`config.mk`:
```
export PLATFORM = ihp-sg13g2
export DESIGN_NAME = inst_queue
export DESIGN_NICKNAME = d
export VERILOG_FILES = /design/src/rtl/if_pkg.sv /design/src/rtl/inst_queue_ram.sv /design/src/rtl/inst_queue.sv
export SDC_FILE = /design/constraint.sdc
export NUM_CORES = 1
export LEC_CHECK = 0
export BUFFER_PORTS_ARGS = -buffer_cell sg13g2_buf_2
export CAP_MARGIN = 0
export CORE_MARGIN = 24
export CORE_UTILIZATION = 55
export CTS_CLUSTER_DIAMETER = 100
export DETAILED_ROUTE_END_ITERATION = 8
export GPL_TIMING_DRIVEN = 0
export PLACE_DENSITY_LB_ADDON = 0.08
export SLEW_MARGIN = 20
export SYNTH_ARGS = -nofsm -noshare
export SYNTH_HDL_FRONTEND = slang
export SYNTH_SLANG_ARGS = --single-unit
```
`constraint.sdc`:
```
create_clock -name clk -period 2.21 [get_ports clk]
set_clock_uncertainty 0.2 [all_clocks]
set_input_delay 0.3315 -clock clk [delete_from_list [all_inputs] [get_ports clk]]
set_output_delay 0.3315 -clock clk [all_outputs]
set_load 0.01 [all_outputs]
```
`src/rtl/if_pkg.sv`:
```
// Shared fetch/decode types and constants.
// Imported by the instruction queue and its storage.
package if_pkg;

  typedef struct packed {
    logic [31:0] pc;
    logic [31:0] inst;
  } fetch_bus_t;

  localparam logic [31:0] RESET_PC = 32'h1C00_0000;
  localparam logic [31:0] INST_NOP = 32'h0340_0000;

endpackage

```
`src/rtl/inst_queue_ram.sv`:
```
// Queue storage: one write port, one async read port.
// Not reset; validity is tracked by the pointers.
module inst_queue_ram
  import if_pkg::*;
#(
  parameter int DEPTH  = 4,
  parameter int DATA_W = 64,
  parameter int AW     = $clog2(DEPTH)
) (
  input  logic              clk,
  input  logic              we,
  input  logic [AW-1:0]     waddr,
  input  logic [DATA_W-1:0] wdata,
  input  logic [AW-1:0]     raddr,
  output logic [DATA_W-1:0] rdata
);

  logic [DATA_W-1:0] mem [DEPTH];

  always_ff @(posedge clk) begin
    if (we) mem[waddr] <= wdata;
  end

  assign rdata = mem[raddr];

endmodule

```
`src/rtl/inst_queue.sv`:
```
// Fetch-to-decode instruction queue with wrap-bit pointers.
// INST_QUEUE_BYPASS_EN enables a zero-latency empty-queue bypass.
module inst_queue
  import if_pkg::*;
#(
  parameter int DEPTH  = 4,
  parameter int DATA_W = 64
) (
  input  logic                     clk,
  input  logic                     reset,
  input  logic                     flush,
  input  logic                     in_valid,
  output logic                     in_ready,
  input  logic [DATA_W-1:0]        in_data,
  output logic                     out_valid,
  input  logic                     out_ready,
  output logic [DATA_W-1:0]        out_data,
  output logic [$clog2(DEPTH):0]   count
);

  localparam int AW = $clog2(DEPTH);
  localparam int PW = AW + 1;

  logic [PW-1:0]     rd_ptr;
  logic [PW-1:0]     wr_ptr;
  logic              empty;
  logic              full;
  logic              push;
  logic              pop;
  logic [DATA_W-1:0] rdata;

  assign empty = (rd_ptr == wr_ptr);
  assign full  = (rd_ptr[AW-1:0] == wr_ptr[AW-1:0])
               & (rd_ptr[AW] != wr_ptr[AW]);

  assign in_ready = ~full;
  assign count    = wr_ptr - rd_ptr;
  assign pop      = ~empty & out_ready & ~flush;

`ifdef INST_QUEUE_BYPASS_EN
  logic byp;

  // An empty queue forwards the fetch word straight to decode
  assign byp       = empty & in_valid & ~flush;
  assign out_valid = ~empty | byp;
  assign out_data  = ~empty ? rdata
                   : (byp ? in_data : '0);
  assign push      = in_valid & ~full & ~flush
                   & ~(byp & out_ready);
`else
  assign out_valid = ~empty;
  assign out_data  = ~empty ? rdata : '0;
  assign push      = in_valid & ~full & ~flush;
`endif

  always_ff @(posedge clk) begin
    if (reset) begin
      rd_ptr <= '0;
      wr_ptr <= '0;
    end else if (flush) begin
      rd_ptr <= wr_ptr;
    end else begin
      if (push) wr_ptr <= wr_ptr + 1'b1;
      if (pop)  rd_ptr <= rd_ptr + 1'b1;
    end
  end

  inst_queue_ram #(
    .DEPTH  (DEPTH),
    .DATA_W (DATA_W)
  ) u_ram (
    .clk   (clk),
    .we    (push),
    .waddr (wr_ptr[AW-1:0]),
    .wdata (in_data),
    .raddr (rd_ptr[AW-1:0]),
    .rdata (rdata)
  );

endmodule
```
`ihp-sg13g2_excerpts/config.mk`:
```
# Some lines of ihp-sg13g2/config.mk
# A value set with ?= is a default, which the design's own settings replace.
export DONT_USE_CELLS += \
sg13g2_lgcp_1 \
sg13g2_sighold \
sg13g2_slgcp_1 \
sg13g2_dfrbp_2
export IO_PLACER_V ?= Metal2
export IO_PLACER_H ?= Metal3
export MIN_ROUTING_LAYER    ?= Metal2
export MAX_ROUTING_LAYER    ?= Metal5
```
`ihp-sg13g2_excerpts/tech.lef`:
```
# Some lines of ihp-sg13g2/lef/sg13g2_tech.lef
LAYER Metal2
  TYPE ROUTING ;
  DIRECTION VERTICAL ;
  PITCH 0.48 ;
  WIDTH 0.20 ;
END Metal2
LAYER Metal3
  TYPE ROUTING ;
  DIRECTION HORIZONTAL ;
  PITCH 0.42 ;
  WIDTH 0.20 ;
END Metal3
LAYER Metal4
  TYPE ROUTING ;
  DIRECTION VERTICAL ;
  PITCH 0.48 ;
  WIDTH 0.20 ;
END Metal4
LAYER Metal5
  TYPE ROUTING ;
  DIRECTION HORIZONTAL ;
  PITCH 0.42 ;
  WIDTH 0.20 ;
END Metal5
# Some lines of ihp-sg13g2/lef/sg13g2_stdcell.lef
SITE CoreSite
  CLASS CORE ;
  SIZE 0.48 BY 3.78 ;
END CoreSite
```
`ihp-sg13g2_excerpts/setRC.tcl`:
```
# Some lines of ihp-sg13g2/setRC.tcl
# Resistance in kohm and capacitance in pF, per um of wire. Final timing uses extracted values instead.
set_layer_rc -layer Metal2 -resistance 2.53519E-03 -capacitance 1.69121E-04
set_layer_rc -layer Metal3 -resistance 1.54329E-03 -capacitance 1.82832E-04
set_layer_rc -layer Metal4 -resistance 6.31424E-04 -capacitance 1.66454E-04
set_layer_rc -layer Metal5 -resistance 6.84051E-04 -capacitance 8.57431E-05
set_wire_rc -signal -resistance 2.07259E-03 -capacitance 1.73072E-04
set_wire_rc -clock -resistance 2.48603E-03 -capacitance 1.44812E-04
```
`ihp-sg13g2_excerpts/cells.lib`:
```
/* Parts of the Liberty data used for synthesis and timing (excerpt, values as in the source). It
   holds, for a selection of cell families, the type with the most instances after synthesis of run
   1. It also covers part of the worst setup path after layout of run 1. Some of that path's arcs
   have their delay table, in full. The other tables are samples, cut to their first index points.
   Other cells, attributes and tables are omitted. */
/* ihp-sg13g2/lib/sg13g2_stdcell_typ_1p20V_25C.lib */
library (sg13g2_stdcell_typ_1p20V_25C) {
  delay_model : table_lookup;
  capacitive_load_unit (1,pf);
  leakage_power_unit : "1pW";
  time_unit : "1ns";
  voltage_unit : "1V";
  nom_temperature : 25;
  nom_voltage : 1.2;
  operating_conditions (sg13g2_stdcell_typ_1p20V_25C) {
    process : 1;
    temperature : 25;
    voltage : 1.2;
  }
  lu_table_template (TIMING_DELAY_7x7ds1) {
    variable_1 : input_net_transition;
    variable_2 : total_output_net_capacitance;
  }
  power_lut_template (passive_POWER_7x1ds1) {
    variable_1 : input_transition_time;
  }
  cell (sg13g2_and2_1) {
    area : 9.072;
    cell_leakage_power : 137.61;
    pin (X) {
      direction : "output";
      function : "(A*B)";
      max_capacitance : 0.3;
    }
    pin (A) {
      direction : "input";
      capacitance : 0.00254256;
    }
    pin (B) {
      direction : "input";
      capacitance : 0.00253612;
    }
  }
  cell (sg13g2_buf_8) {
    area : 23.5872;
    pin (X) {
      direction : "output";
      function : "A";
      max_capacitance : 2.4;
      timing () {
        related_pin : "A";
        timing_sense : positive_unate;
        timing_type : combinational;
        cell_rise (TIMING_DELAY_7x7ds1) {
          index_1 ("0.0186, 0.0966, 0.174, 0.3294, 0.6408, 1.263, 2.5074");
          index_2 ("0.001, 0.1872, 0.312, 0.5184, 0.864, 1.44, 2.4");
          values ( \
            "0.0558704, 0.128711, 0.172578, 0.244419, 0.365035, 0.565099, 0.898737", \
            "0.0936785, 0.167695, 0.211413, 0.283443, 0.403843, 0.604508, 0.938082", \
            "0.118276, 0.194256, 0.23788, 0.309986, 0.430223, 0.630608, 0.964049", \
            "0.153844, 0.234287, 0.277558, 0.348997, 0.468887, 0.668695, 1.00243", \
            "0.202884, 0.292883, 0.335451, 0.406911, 0.526009, 0.725633, 1.05896", \
            "0.269509, 0.377137, 0.419155, 0.489546, 0.608051, 0.806617, 1.13888", \
            "0.359444, 0.487487, 0.536873, 0.606497, 0.725066, 0.923544, 1.25452" \
          );
        }
      }
    }
    pin (A) {
      direction : "input";
      capacitance : 0.00856578;
    }
  }
  cell (sg13g2_dfrbpq_1) {
    area : 48.9888;
    cell_leakage_power : 510.516;
    pin (Q) {
      direction : "output";
      function : "IQ";
      max_capacitance : 0.3;
      timing () {
        related_pin : "CLK";
        timing_sense : non_unate;
        timing_type : rising_edge;
        cell_rise (TIMING_DELAY_7x7ds1) {
          index_1 ("0.0186, 0.0966, 0.174, 0.3294, 0.6408, 1.263, 2.5074");
          index_2 ("0.001, 0.0234, 0.039, 0.0648, 0.108, 0.18, 0.3");
          values ( \
            "0.156312, 0.221556, 0.264872, 0.336742, 0.456284, 0.655461, 0.98727", \
            "0.193883, 0.259702, 0.303134, 0.374646, 0.494267, 0.693571, 1.02603", \
            "0.219552, 0.28525, 0.328671, 0.400172, 0.519756, 0.718981, 1.05283", \
            "0.258003, 0.323679, 0.367198, 0.438686, 0.558207, 0.75734, 1.0894", \
            "0.313349, 0.378983, 0.422406, 0.494019, 0.613563, 0.812697, 1.14462", \
            "0.389671, 0.455303, 0.498808, 0.570266, 0.689911, 0.889149, 1.22102", \
            "0.492522, 0.55849, 0.601935, 0.673454, 0.793027, 0.992345, 1.32417" \
          );
        }
      }
    }
    pin (CLK) {
      direction : "input";
      capacitance : 0.00276968;
      internal_power () {
        rise_power (passive_POWER_7x1ds1) {
          index_1 ("0.0186, 0.0966");
          values ( \
            "0.0110468, 0.0106605" \
          );
        }
      }
    }
    pin (D) {
      direction : "input";
      capacitance : 0.00141962;
    }
    pin (RESET_B) {
      direction : "input";
      capacitance : 0.00508666;
    }
    ff (IQ,IQN) {
      clear : "RESET_B'";
      clocked_on : "CLK";
      next_state : "D";
    }
  }
  cell (sg13g2_mux2_1) {
    area : 18.144;
    cell_leakage_power : 246.339;
    pin (X) {
      direction : "output";
      function : "(!S*A0)+(S*A1)";
      max_capacitance : 0.3;
    }
    pin (A0) {
      direction : "input";
      capacitance : 0.00278055;
    }
    pin (A1) {
      direction : "input";
      capacitance : 0.00288461;
    }
    pin (S) {
      direction : "input";
      capacitance : 0.00505031;
    }
  }
}
```
# The excerpt's cells in the synthesized netlist of run 1
# cell n total_area_um2
set synth_cell_usage {}
lappend synth_cell_usage {dfrbpq_1 264 12933.0}
lappend synth_cell_usage {mux2_1 224 4064.3}
lappend synth_cell_usage {and2_1 64 580.6}
lappend synth_cell_usage {buf_8 22 518.9}
lappend synth_cell_usage {{other types (27)} 186 4167.6}
lappend synth_cell_usage {{all cells} 760 22264.4}

# Worst setup path after layout of run 1, arc by arc
# Extracted parasitics: loads include the wires, and delays are computed at the effective capacitance, not at the whole load.
dict set report layout_launch {
  path_kind {reg-to-output}
  launch_clk_at_ns 0.3045
}
# cell arc edges input_wire_delay_ns input_transition_ns fanout output_load_pF cell_delay_ns t_out_ns
set layout_arcs {}
lappend layout_arcs {dfrbpq_1 {CLK to Q} {rise to rise} 0.0000 0.0250 1 0.0030 0.1654 0.4699}
lappend layout_arcs {buf_2 {A to X} {rise to rise} 0.0000 0.0245 3 0.0382 0.1153 0.5852}
lappend layout_arcs {buf_4 {A to X} {rise to rise} 0.0005 0.0868 8 0.0735 0.1666 0.7524}
lappend layout_arcs {buf_1 {A to X} {rise to rise} 0.0017 0.0887 3 0.0424 0.1984 0.9524}
lappend layout_arcs {buf_8 {A to X} {rise to rise} 0.0009 0.1778 8 0.1044 0.1604 1.1138}
lappend layout_arcs {mux4_1 {S0 to X} {rise to fall} 0.0018 0.0676 1 0.0071 0.2417 1.3572}
lappend layout_arcs {and2_1 {B to X} {fall to fall} 0.0001 0.0493 1 0.0087 0.0951 1.4525}
lappend layout_arcs {buf_2 {A to X} {fall to fall} 0.0001 0.0372 1 0.0224 0.0983 1.5509}
dict set report layout_path_end {
  arrival_time_ns 1.5515
  t_required_ns 1.6785
  setup_slack_ns 0.1270
}

==> impl_metrics.toml, run 1 <==
[detailed_routing]
dr.first_iter.drc_count = 262
vias = 6998
drc_errors = 0
detail_route.first_pass.iterations = 5
routed.top_layer = "Metal5"
metal3_length_um = 17500
wl_per_cell_um = 31.0
avgViaCountPerCell = 5.53
routed_wl_um = 39200
wl_metal2_um = 21500
antenna_left = 0
metal4_wirelength_um = 257

[worst_hold_path]
hold_path_class = "input port to flop"

[sta]
worstMarginPinSlew_ns = 0.291
drv_fanout = 0
layout_setup_ws_ns = 0.127
setup_viol = 0
finalCriticalPeriod_ns = 2.08
slew_headroom_pct = 88.4
drv_slew = 0
hold_viol_final = 0
post-route-period-util_pct = 94.3
fmax_ghz = 0.480

[pwr]
p_per_area_nw_per_um2 = 483
vdd_ir_drop_max_v = 0.00882
leakage_uw = 0.946

[placement]
port_buffers = 135
gp_congestion = 0.515
dp.final_hpwl_um = 29500
place_ws_ns = -0.332

[global_routing]
antenna_found_initial = 0
overflow = 0
grt_use_total_pct = 8.40
grt_pass1_wl_um = 59300
grt_max_degree = 9
first_global_vias = 7992

[synthesis]
synth-seq-cells = 264
syn-cell-area_sq_um = 22300
ys_warn_count = 1
ys_types = 31
postSynthAreaPerCell_sq_um = 29.3
syn_inst = 760
seq_area_frac_synth_pct = 58.1

[setup_path]
worstSetupPathType = "flop to output port"
cp-end-kind = "output port"
worst_ep_arrival_time_ns = 1.55
cp_max_fo = 8
critPathRequiredTime_ns = 1.68
critPathLaunchType = "flop"

[floorplanning]
num_rows = 52
core_area_sq_um = 39500
initial_core_util_pct = 56.3
tapCellCount = 0
ios = 138
die_h_um = 249
die_area_sq_um = 62100
fp.dieW_um = 249

[flow_run]
drv_cap = 0

[finish]
antenna_cells = 0
drive_gt1_share_pct = 24.3
area_growth_pct = 26.4
nNetsFinal = 1329
final_util_pct = 71.2

[clock_tree]
clock_sinks = 264
h-tree-depth = 3
clk_pin_slew_ns = 0.03
clock_path_buffers = 3
cts_tree = "done"
clock_latency_ns = 0.30
cts_buffers = 42
root_buffer = "buf_8"

[run_status]
status = "finished, final reports clean"
[flip-flops by register name (all words and copies together) (netlist names), named ones only]
register,flops
u_ram.mem,256
rd_ptr,3
wr_ptr,3
[cell usage after synthesis]
cell | instances | share of area (%)
and2_1 | 64 | 2.6
buf_2 | 2 | 0.081
a22oi_1 | 2 | 0.097
nand2b_1 | 2 | 0.081
xnor2_1 | 4 | 0.26
mux2_2 | 34 | 3.0
nor2b_1 | 5 | 0.20
buf_4 | 5 | 0.33
mux4_1 | 64 | 11
a221oi_1 | 2 | 0.13
a21oi_1 | 5 | 0.20
o21ai_1 | 3 | 0.12
nand2_1 | 4 | 0.13
inv_4 | 2 | 0.098
mux2_1 | 224 | 18
buf_8 | 22 | 2.3
and3_1 | 1 | 0.057
buf_16 | 6 | 1.2
nand3_1 | 5 | 0.20
a21o_1 | 1 | 0.057
tiehi | 1 | 0.033
or2_1 | 1 | 0.041
nor4_1 | 2 | 0.098
nor3_1 | 2 | 0.081
nor2_1 | 4 | 0.13
nor3_2 | 1 | 0.073
buf_1 | 21 | 0.68
nand4_1 | 2 | 0.098
inv_1 | 3 | 0.073
xor2_1 | 2 | 0.13
dfrbpq_1 | 264 | 58
[metal layers]
metal,track usage (%),vias to the layer above
Metal1,-,3817
Metal2,20.4,3119
Metal3,13.9,60
Metal4,0,2
Metal5,0,-
[power breakdown]
group          total, uW  internal, uW  switching, uW
combinational       1430           910            519
clock               4340          2920           1420
sequential          7820          7550            271
[final cells by class]
type,count,area [sq um]
Tie cell,264,1920
Fill cell,1632,11400
Timing Repair Buffer,193,1910
Multi-Input combinational cell,434,8260
Sequential cell,264,12900
Buffer,56,1070
Inverter,5,38.1
Clock buffer,49,2030
[critical path, cell delays in order (launching register included)]
cell      delay [ns]
dfrbpq_1        0.17
buf_2           0.12
buf_4           0.17
buf_1           0.20
buf_8           0.16
mux4_1          0.24
and2_1          0.10
buf_2           0.10
[per-stage QoR]
stage	instance area (sq um)	std cells	hold slack [ns]	setup TNS [ns]	power, uW
3_3_place_gp	25400	1158	0.108	0	9170
5_1_grt	28200	1265	0.00392	-0.00119	14000
6_report	28200	1265	0.0414	0	13600
2_1_floorplan	24200	1023	0.0985	0	8760
3_5_place_dp	25800	1210	0.109	-43.42	9250
4_1_cts	28000	1261	0.0169	0	13600
[cell families (layout without fill, tap and decap cells)]
kind of cell,count (synthesis),count (layout),share of synthesized area [%]
flops,264,264,58.1
compound gates,13,13,0.611
simple gates,93,93,3.81
buf+inv,61,303,4.82
mux,322,322,32.3
xor+xnor,6,6,0.391
other cells,1,264,0.0326
[cell usage in the layout (no fill, tap or decap), drive strengths merged]
cell    Yosys  routed
and3        1       1
xor2        2       2
nand3       5       5
a21o        1       1
a21oi       5       5
dfrbpq    264     264
and2       64      64
mux4       64      64
nor2        4       4
nand2       4       4
nor4        2       2
nand2b      2       2
inv         5       5
buf        56     298
tiehi       1     264
nor2b       5       5
nor3        3       3
a22oi       2       2
o21ai       3       3
mux2      258     258
or2         1       1
xnor2       4       4
nand4       2       2
a221oi      2       2
[path summary, 6_finish.rpt]
path                         from          endpoint  slack [ns]  depth (start not counted)
setup / recovery             flop      out_data[17]        0.13                          7
hold reg to reg   u_ram.mem[3][7]   u_ram.mem[3][7]        0.11                          1
setup reg to reg        wr_ptr[1]  u_ram.mem[1][54]        0.14                         10
hold / removal        in_data[35]  u_ram.mem[0][35]        0.04                          2
[what timing repair did]
action	in CTS	in global routing
hold buffers	0	0
setup buffers	2	4
hold endpoints to repair	0	0
endpoints found under the setup margin	235	154
resized for setup	49	34
pin swaps	2	2
(Power assumes the default switching activity.)
==> inputs of run 2 (changes only) <==
- clock period: 2.21 -> 2.15 ns (I/O delays scaled with it)
==> run 2 against run 1 <==
Against the previous run:
- cell area up 0.53%
- largest power group unchanged
- total power increased by 2.9%
- final cell count rose by 0.40%
- hold slack lost 0.0075 ns
- register-to-register slack got worse by 0.03 ns
==> impl_metrics.toml, run 2 (synthesized netlist as in run 1, its figures left out) <==
[run_status]
status = "finished, final reports clean"

[sta]
layout_setup_ws_ns = 0.108
setup_viol = 0
drv_fanout = 0
worstMarginPinSlew_ns = 0.288
hold_viol_final = 0
post-route-period-util_pct = 95.0
grt_setup_unrepaired = "false"
drv_slew = 0
slew_headroom_pct = 88.5
finalSetupTns_ns = 0
fmax_ghz = 0.490
finalCriticalPeriod_ns = 2.04

[global_routing]
antenna_found_initial = 0
grt_pass1_wl_um = 59300
overflow = 0
grt_use_total_pct = 8.40
grt_max_degree = 9
first_global_vias = 8002

[floorplanning]
core_area_sq_um = 39500
ios = 138
initial_core_util_pct = 56.3
die_h_um = 249
tapCellCount = 0
fp.dieW_um = 249
num_rows = 52
die_area_sq_um = 62100

[clock_tree]
clock_latency_ns = 0.30
root_buffer = "buf_8"
cts_tree = "done"
clk_pin_slew_ns = 0.03
h-tree-depth = 3
cts_buffers = 42
clock_path_buffers = 3
clock_sinks = 264

[pwr]
p_per_area_nw_per_um2 = 494
switching_share_pct = 16.3
combinationalPowerShare_pct = 10.6
power_frac_clock_pct = 31.9
p_int_uw = 11700
switchingPower_uw = 2270
leakage_uw = 0.943
vdd_ir_drop_max_v = 0.00913
seqPwrFrac_pct = 57.5

[placement]
dp.final_hpwl_um = 29500
placed_cells = 1210
port_buffers = 135
place_ws_ns = -0.392
gp_congestion = 0.515

[detailed_routing]
detail_route.first_pass.iterations = 6
routed_wl_um = 39300
avgViaCountPerCell = 5.52
vias = 7007
dr.first_iter.drc_count = 282
drc_errors = 0
antenna_left = 0
wl_per_cell_um = 31.0

[flow_run]
drv_cap = 0

[setup_path]
worstRegToRegCells = 10
cp-end-kind = "flop"
reg2reg_to = "u_ram.mem[1][54]"
crit_chain = "buf_8, buf_8, xor2_1, nor3_2, nor3_1, buf_4, buf_2, buf_8, buf_1, mux2_1"
reg2reg_slack_ns = 0.11
critPathLaunchType = "flop"
reg2reg_from = "wr_ptr[1]"
worstSetupPathType = "flop to flop"
worst_ep_arrival_time_ns = 2.02
critPathSlowestCell = "buf_1"
crit_start = "wr_ptr[1]"
cp_slowest_stage_delay_ns = 0.25
cp_common_cell = "buf_8"
crit_end = "u_ram.mem[1][54]"
cp_max_fo = 8
critPathRequiredTime_ns = 2.13

[finish]
antenna_cells = 0
layout_common_cells = "264 x tiehi, 263 x dfrbpq_1, 224 x mux2_1, 164 x buf_2, 64 x mux4_1"
largest_register_ffs = 256
area_growth_pct = 27.1
regMostFlops = "u_ram.mem"
layout.cells.non_filler = 1270
drive_gt1_share_pct = 24.6
fillCellCount = 1614
nNetsFinal = 1334
final_util_pct = 71.6
reg_top3 = "u_ram.mem x256, rd_ptr x3, wr_ptr x3"
final_common_cell = "tiehi"

[worst_hold_path]
hold_path_class = "input port to flop"
-- run 2: changes by cell type in the layout (fill, tap and decap cells not counted), sizes merged --
cell / before / now
dlygate4sd3: 0 / 5
-- run 2: worst min-delay path by stage --
stage / from / endpoint / slack (ns) / depth (start not counted)
2_1_floorplan: u_ram.mem[1][10] / u_ram.mem[1][10] / 0.1 / 1
3_3_place_gp: u_ram.mem[2][20] / u_ram.mem[2][20] / 0.11 / 1
3_5_place_dp: u_ram.mem[0][42] / u_ram.mem[0][42] / 0.11 / 1
4_1_cts: in_data[3] / u_ram.mem[2][3] / 0.008 / 2
5_1_grt: in_data[44] / u_ram.mem[1][44] / 0.001 / 2
6_report: in_data[47] / u_ram.mem[3][47] / 0.03 / 2
-- run 2: repair_timing --
action,in CTS,in global routing
endpoints found under the hold margin,0,8
gates resized for setup,67,28
hold buffers,0,5
endpoints found under the setup margin,239,167
setup buffers,3,3
pin swaps,2,4
-- run 2: power by group through the flow --
stage	clock network, uW	registers [uW]	logic, uW
2_1_floorplan	0	7980	1020
3_3_place_gp	0	8070	1360
3_5_place_dp	0	8090	1410
4_1_cts	4500	8040	1460
5_1_grt	4680	8100	1620
6_report	4460	8040	1480
-- run 2: metal layers --
metal | wire length (um) | vias to the layer above | part of all wire [%] | GRT usage (%)
Metal2 | 21400 | 3123 | 55 | 20.4
Metal3 | 17600 | 58 | 45 | 13.9
Metal5 | 0 | - | 0 | 0
Metal4 | 280 | 0 | 0.71 | 0
Metal1 | - | 3826 | - | -
-- run 2: final cells by class --
type | instances | area, sq um | area share [%]
timing repair buffer | 198 | 2040 | 7.19
inverter | 5 | 38.1 | 0.135
buffer | 56 | 1100 | 3.88
clock buffer | 49 | 2030 | 7.16
sequential | 264 | 12900 | 45.7
tie | 264 | 1920 | 6.77
multi-input combinational | 434 | 8250 | 29.2
-- run 2: stage by stage --
stage	hold slack (ns)	total power, uW	area [sq um]
final	0.0339	14000	28300
after global routing	0.00127	14400	28300
after detailed placement	0.109	9510	25800
after global placement	0.108	9430	25400
after CTS	0.00791	14000	28000
after floorplan	0.0985	9010	24200
-- run 2: critical path: cells and delay by family, from the launching register on --
kind	cells	cell delay, ns
xor gates and xnor gates	1	0.13
buffers and inverters	6	0.88
DFF	1	0.19
muxes	1	0.22
and+or+nand+nor	2	0.28
==> inputs of run 3 (changes only) <==
- ABC_AREA: unset -> 1
==> run 3 against run 2 <==
Against the previous run:
- area after synthesis rose by 9.9%
- die area increased by 7.9%
- cell area up 12%
- synthesized cell count increased by 120%
- clock power rose by 1%
- critical path depth down 2
- critical path type is now flop to output port
- highest routed layer is now Metal5
==> impl_metrics.toml, run 3 <==
[pwr]
p_int_uw = 11900
vdd_ir_drop_max_v = 0.0172
switching_share_pct = 20.7
seqPwrFrac_pct = 54.6
leakage_uw = 0.970
p_total_uw = 15000
switchingPower_uw = 3100
p_per_area_nw_per_um2 = 472
combinationalPowerShare_pct = 15.3
power_frac_clock_pct = 30.1

[detailed_routing]
detail_route.first_pass.iterations = 5
avgViaCountPerCell = 5.56
antenna_left = 0
vias = 12729
drc_errors = 0
dr.first_iter.drc_count = 858
routed_wl_um = 59600
wl_per_cell_um = 26.0

[sta]
hold_ws_ns = 0.0247
layout_setup_ws_ns = 0.113
post-route-period-util_pct = 94.8
slew_headroom_pct = 86.2
finalCriticalPeriod_ns = 2.04
worstMarginPinSlew_ns = 0.346
hold_viol_final = 0
fmax_ghz = 0.491
drv_fanout = 0
drv_slew = 0
setup_viol = 0

[placement]
place_ws_ns = -0.388
dp.final_hpwl_um = 45200
gp_congestion = 0.502
placed_cells = 2181
port_buffers = 136

[finish]
drive_gt1_share_pct = 13.4
layout_common_cells = "461 x nand2_1, 264 x dfrbpq_1, 264 x tiehi, 199 x inv_1, 195 x o21ai_1"
area_growth_pct = 29.9
reg_top3 = "u_ram.mem x256, rd_ptr x3, wr_ptr x3"
regMostFlops = "u_ram.mem"
largest_register_ffs = 256
nNetsFinal = 2355
layout.cells.non_filler = 2291
final_common_cell = "nand2_1"
final_util_pct = 72.5
antenna_cells = 0
fillCellCount = 2038
multi_input_area_sq_um = 8970
seq_area_sq_um = 12900

[setup_path]
cp_max_fo = 8
worstSetupPathType = "flop to output port"
cp-end-kind = "output port"
worstRegToRegCells = 14
worst_ep_arrival_time_ns = 1.51
critPathLaunchType = "flop"
critPathRequiredTime_ns = 1.63

[floorplanning]
ios = 138
tapCellCount = 0
core_area_sq_um = 43800
num_rows = 55
fp.dieW_um = 259
initial_core_util_pct = 55.8
die_area_sq_um = 67000
die_h_um = 259

[clock_tree]
cts_tree = "done"
root_buffer = "buf_8"
cts_buffers = 42
clk_pin_slew_ns = 0.03
clock_sinks = 264
clock_path_buffers = 3
h-tree-depth = 3
clock_latency_ns = 0.31

[worst_hold_path]
hold_path_class = "input port to flop"
holdPathStages = 3

[synthesis]
synth_top_cells_by_area = "dfrbpq_1 53%, nand2_1 14%, o21ai_1 7.2%, nand3_1 4.9%, inv_1 4.5%"
synth-seq-cells = 264
seq_area_frac_synth_pct = 52.9
syn-cell-area_sq_um = 24500
ys_warn_count = 1
ys_types = 21
syn_inst = 1663
postSynthAreaPerCell_sq_um = 14.7
synth.largest_area_cell = "dfrbpq_1"
ys_top_cells_by_count = "461 x nand2_1, 264 x dfrbpq_1, 200 x inv_1"
synth_top_area_share_pct = 52.9
synth_most_common_cell = "nand2_1"
synthFlopType = "dfrbpq_1"

[flow_run]
drv_cap = 0

[run_status]
status = "finished, final reports clean"

[global_routing]
first_global_vias = 12754
grt_max_degree = 11
grt_pass1_wl_um = 89700
grt_use_total_pct = 11.7
overflow = 0
antenna_found_initial = 0
run 3: logic make-up (layout without fill, tap and decap cells):
logic type,Yosys count,count (layout),synth area share [%]
other,1,264,0.0297
AO/OA/AOI/OAI,330,330,12.7
XOR/XNOR,10,10,0.593
buffers and inverters,325,690,10.5
AND/OR/NAND/NOR,733,733,23.3
flip-flops,264,264,52.9
run 3: area by class of cell:
class | instances | share of cell area [%]
clock buffer | 49 | 6.38
multi-input combinational | 1073 | 28.2
timing repair buffer | 316 | 10.4
inverter | 201 | 3.49
sequential | 264 | 40.7
buffer | 124 | 4.75
tie | 264 | 6.03
run 3: final timing paths:
path / start / to / slack, ns
hold reg to reg: u_ram.mem[1][23] / u_ram.mem[1][23] / 0.09
hold / removal: in_data[31] / u_ram.mem[3][31] / 0.02
setup reg to reg: wr_ptr[1] / u_ram.mem[2][38] / 0.12
setup / recovery: flop / out_data[48] / 0.11
run 3: critical path, stage by stage, from the launching register on:
cell,delay (ns)
dfrbpq_1,0.18
buf_1,0.16
buf_4,0.18
buf_1,0.14
buf_2,0.17
a21oi_1,0.10
a22oi_1,0.13
nor2_1,0.06
buf_2,0.09
run 3: power groups by stage:
stage               combinational, uW  sequential (uW)  clock [uW]
finish                           2300             8180        4510
global route                     2560             8250        4710
CTS                              2210             8180        4530
detailed placement               2090             8220           0
global placement                 1960             8190           0
floorplan                        1380             8130           0
run 3: per-stage QoR:
stage | setup TNS (ns) | cell area (sq um)
2_1_floorplan | 0 | 26400
4_1_cts | 0 | 31500
3_3_place_gp | 0 | 27600
5_1_grt | -0.0456 | 31800
3_5_place_dp | -37.33 | 28500
6_report | 0 | 31800
run 3: layer usage:
layer   wire (um)  GRT usage [%]  vias to the layer above
Metal5         79              0                        -
Metal4       3020         0.0588                       10
Metal3      26000           18.2                      454
Metal2      30600           29.5                     5762
Metal1          -              -                     6503
run 3: timing repair:
action | 4_1_cts | 5_1_grt
hold endpoints to repair | 116 | 6
resized for setup | 35 | 56
setup endpoints to repair | 270 | 255
hold buffers | 51 | 5
pin swaps | 1 | 0
setup buffers | 3 | 1
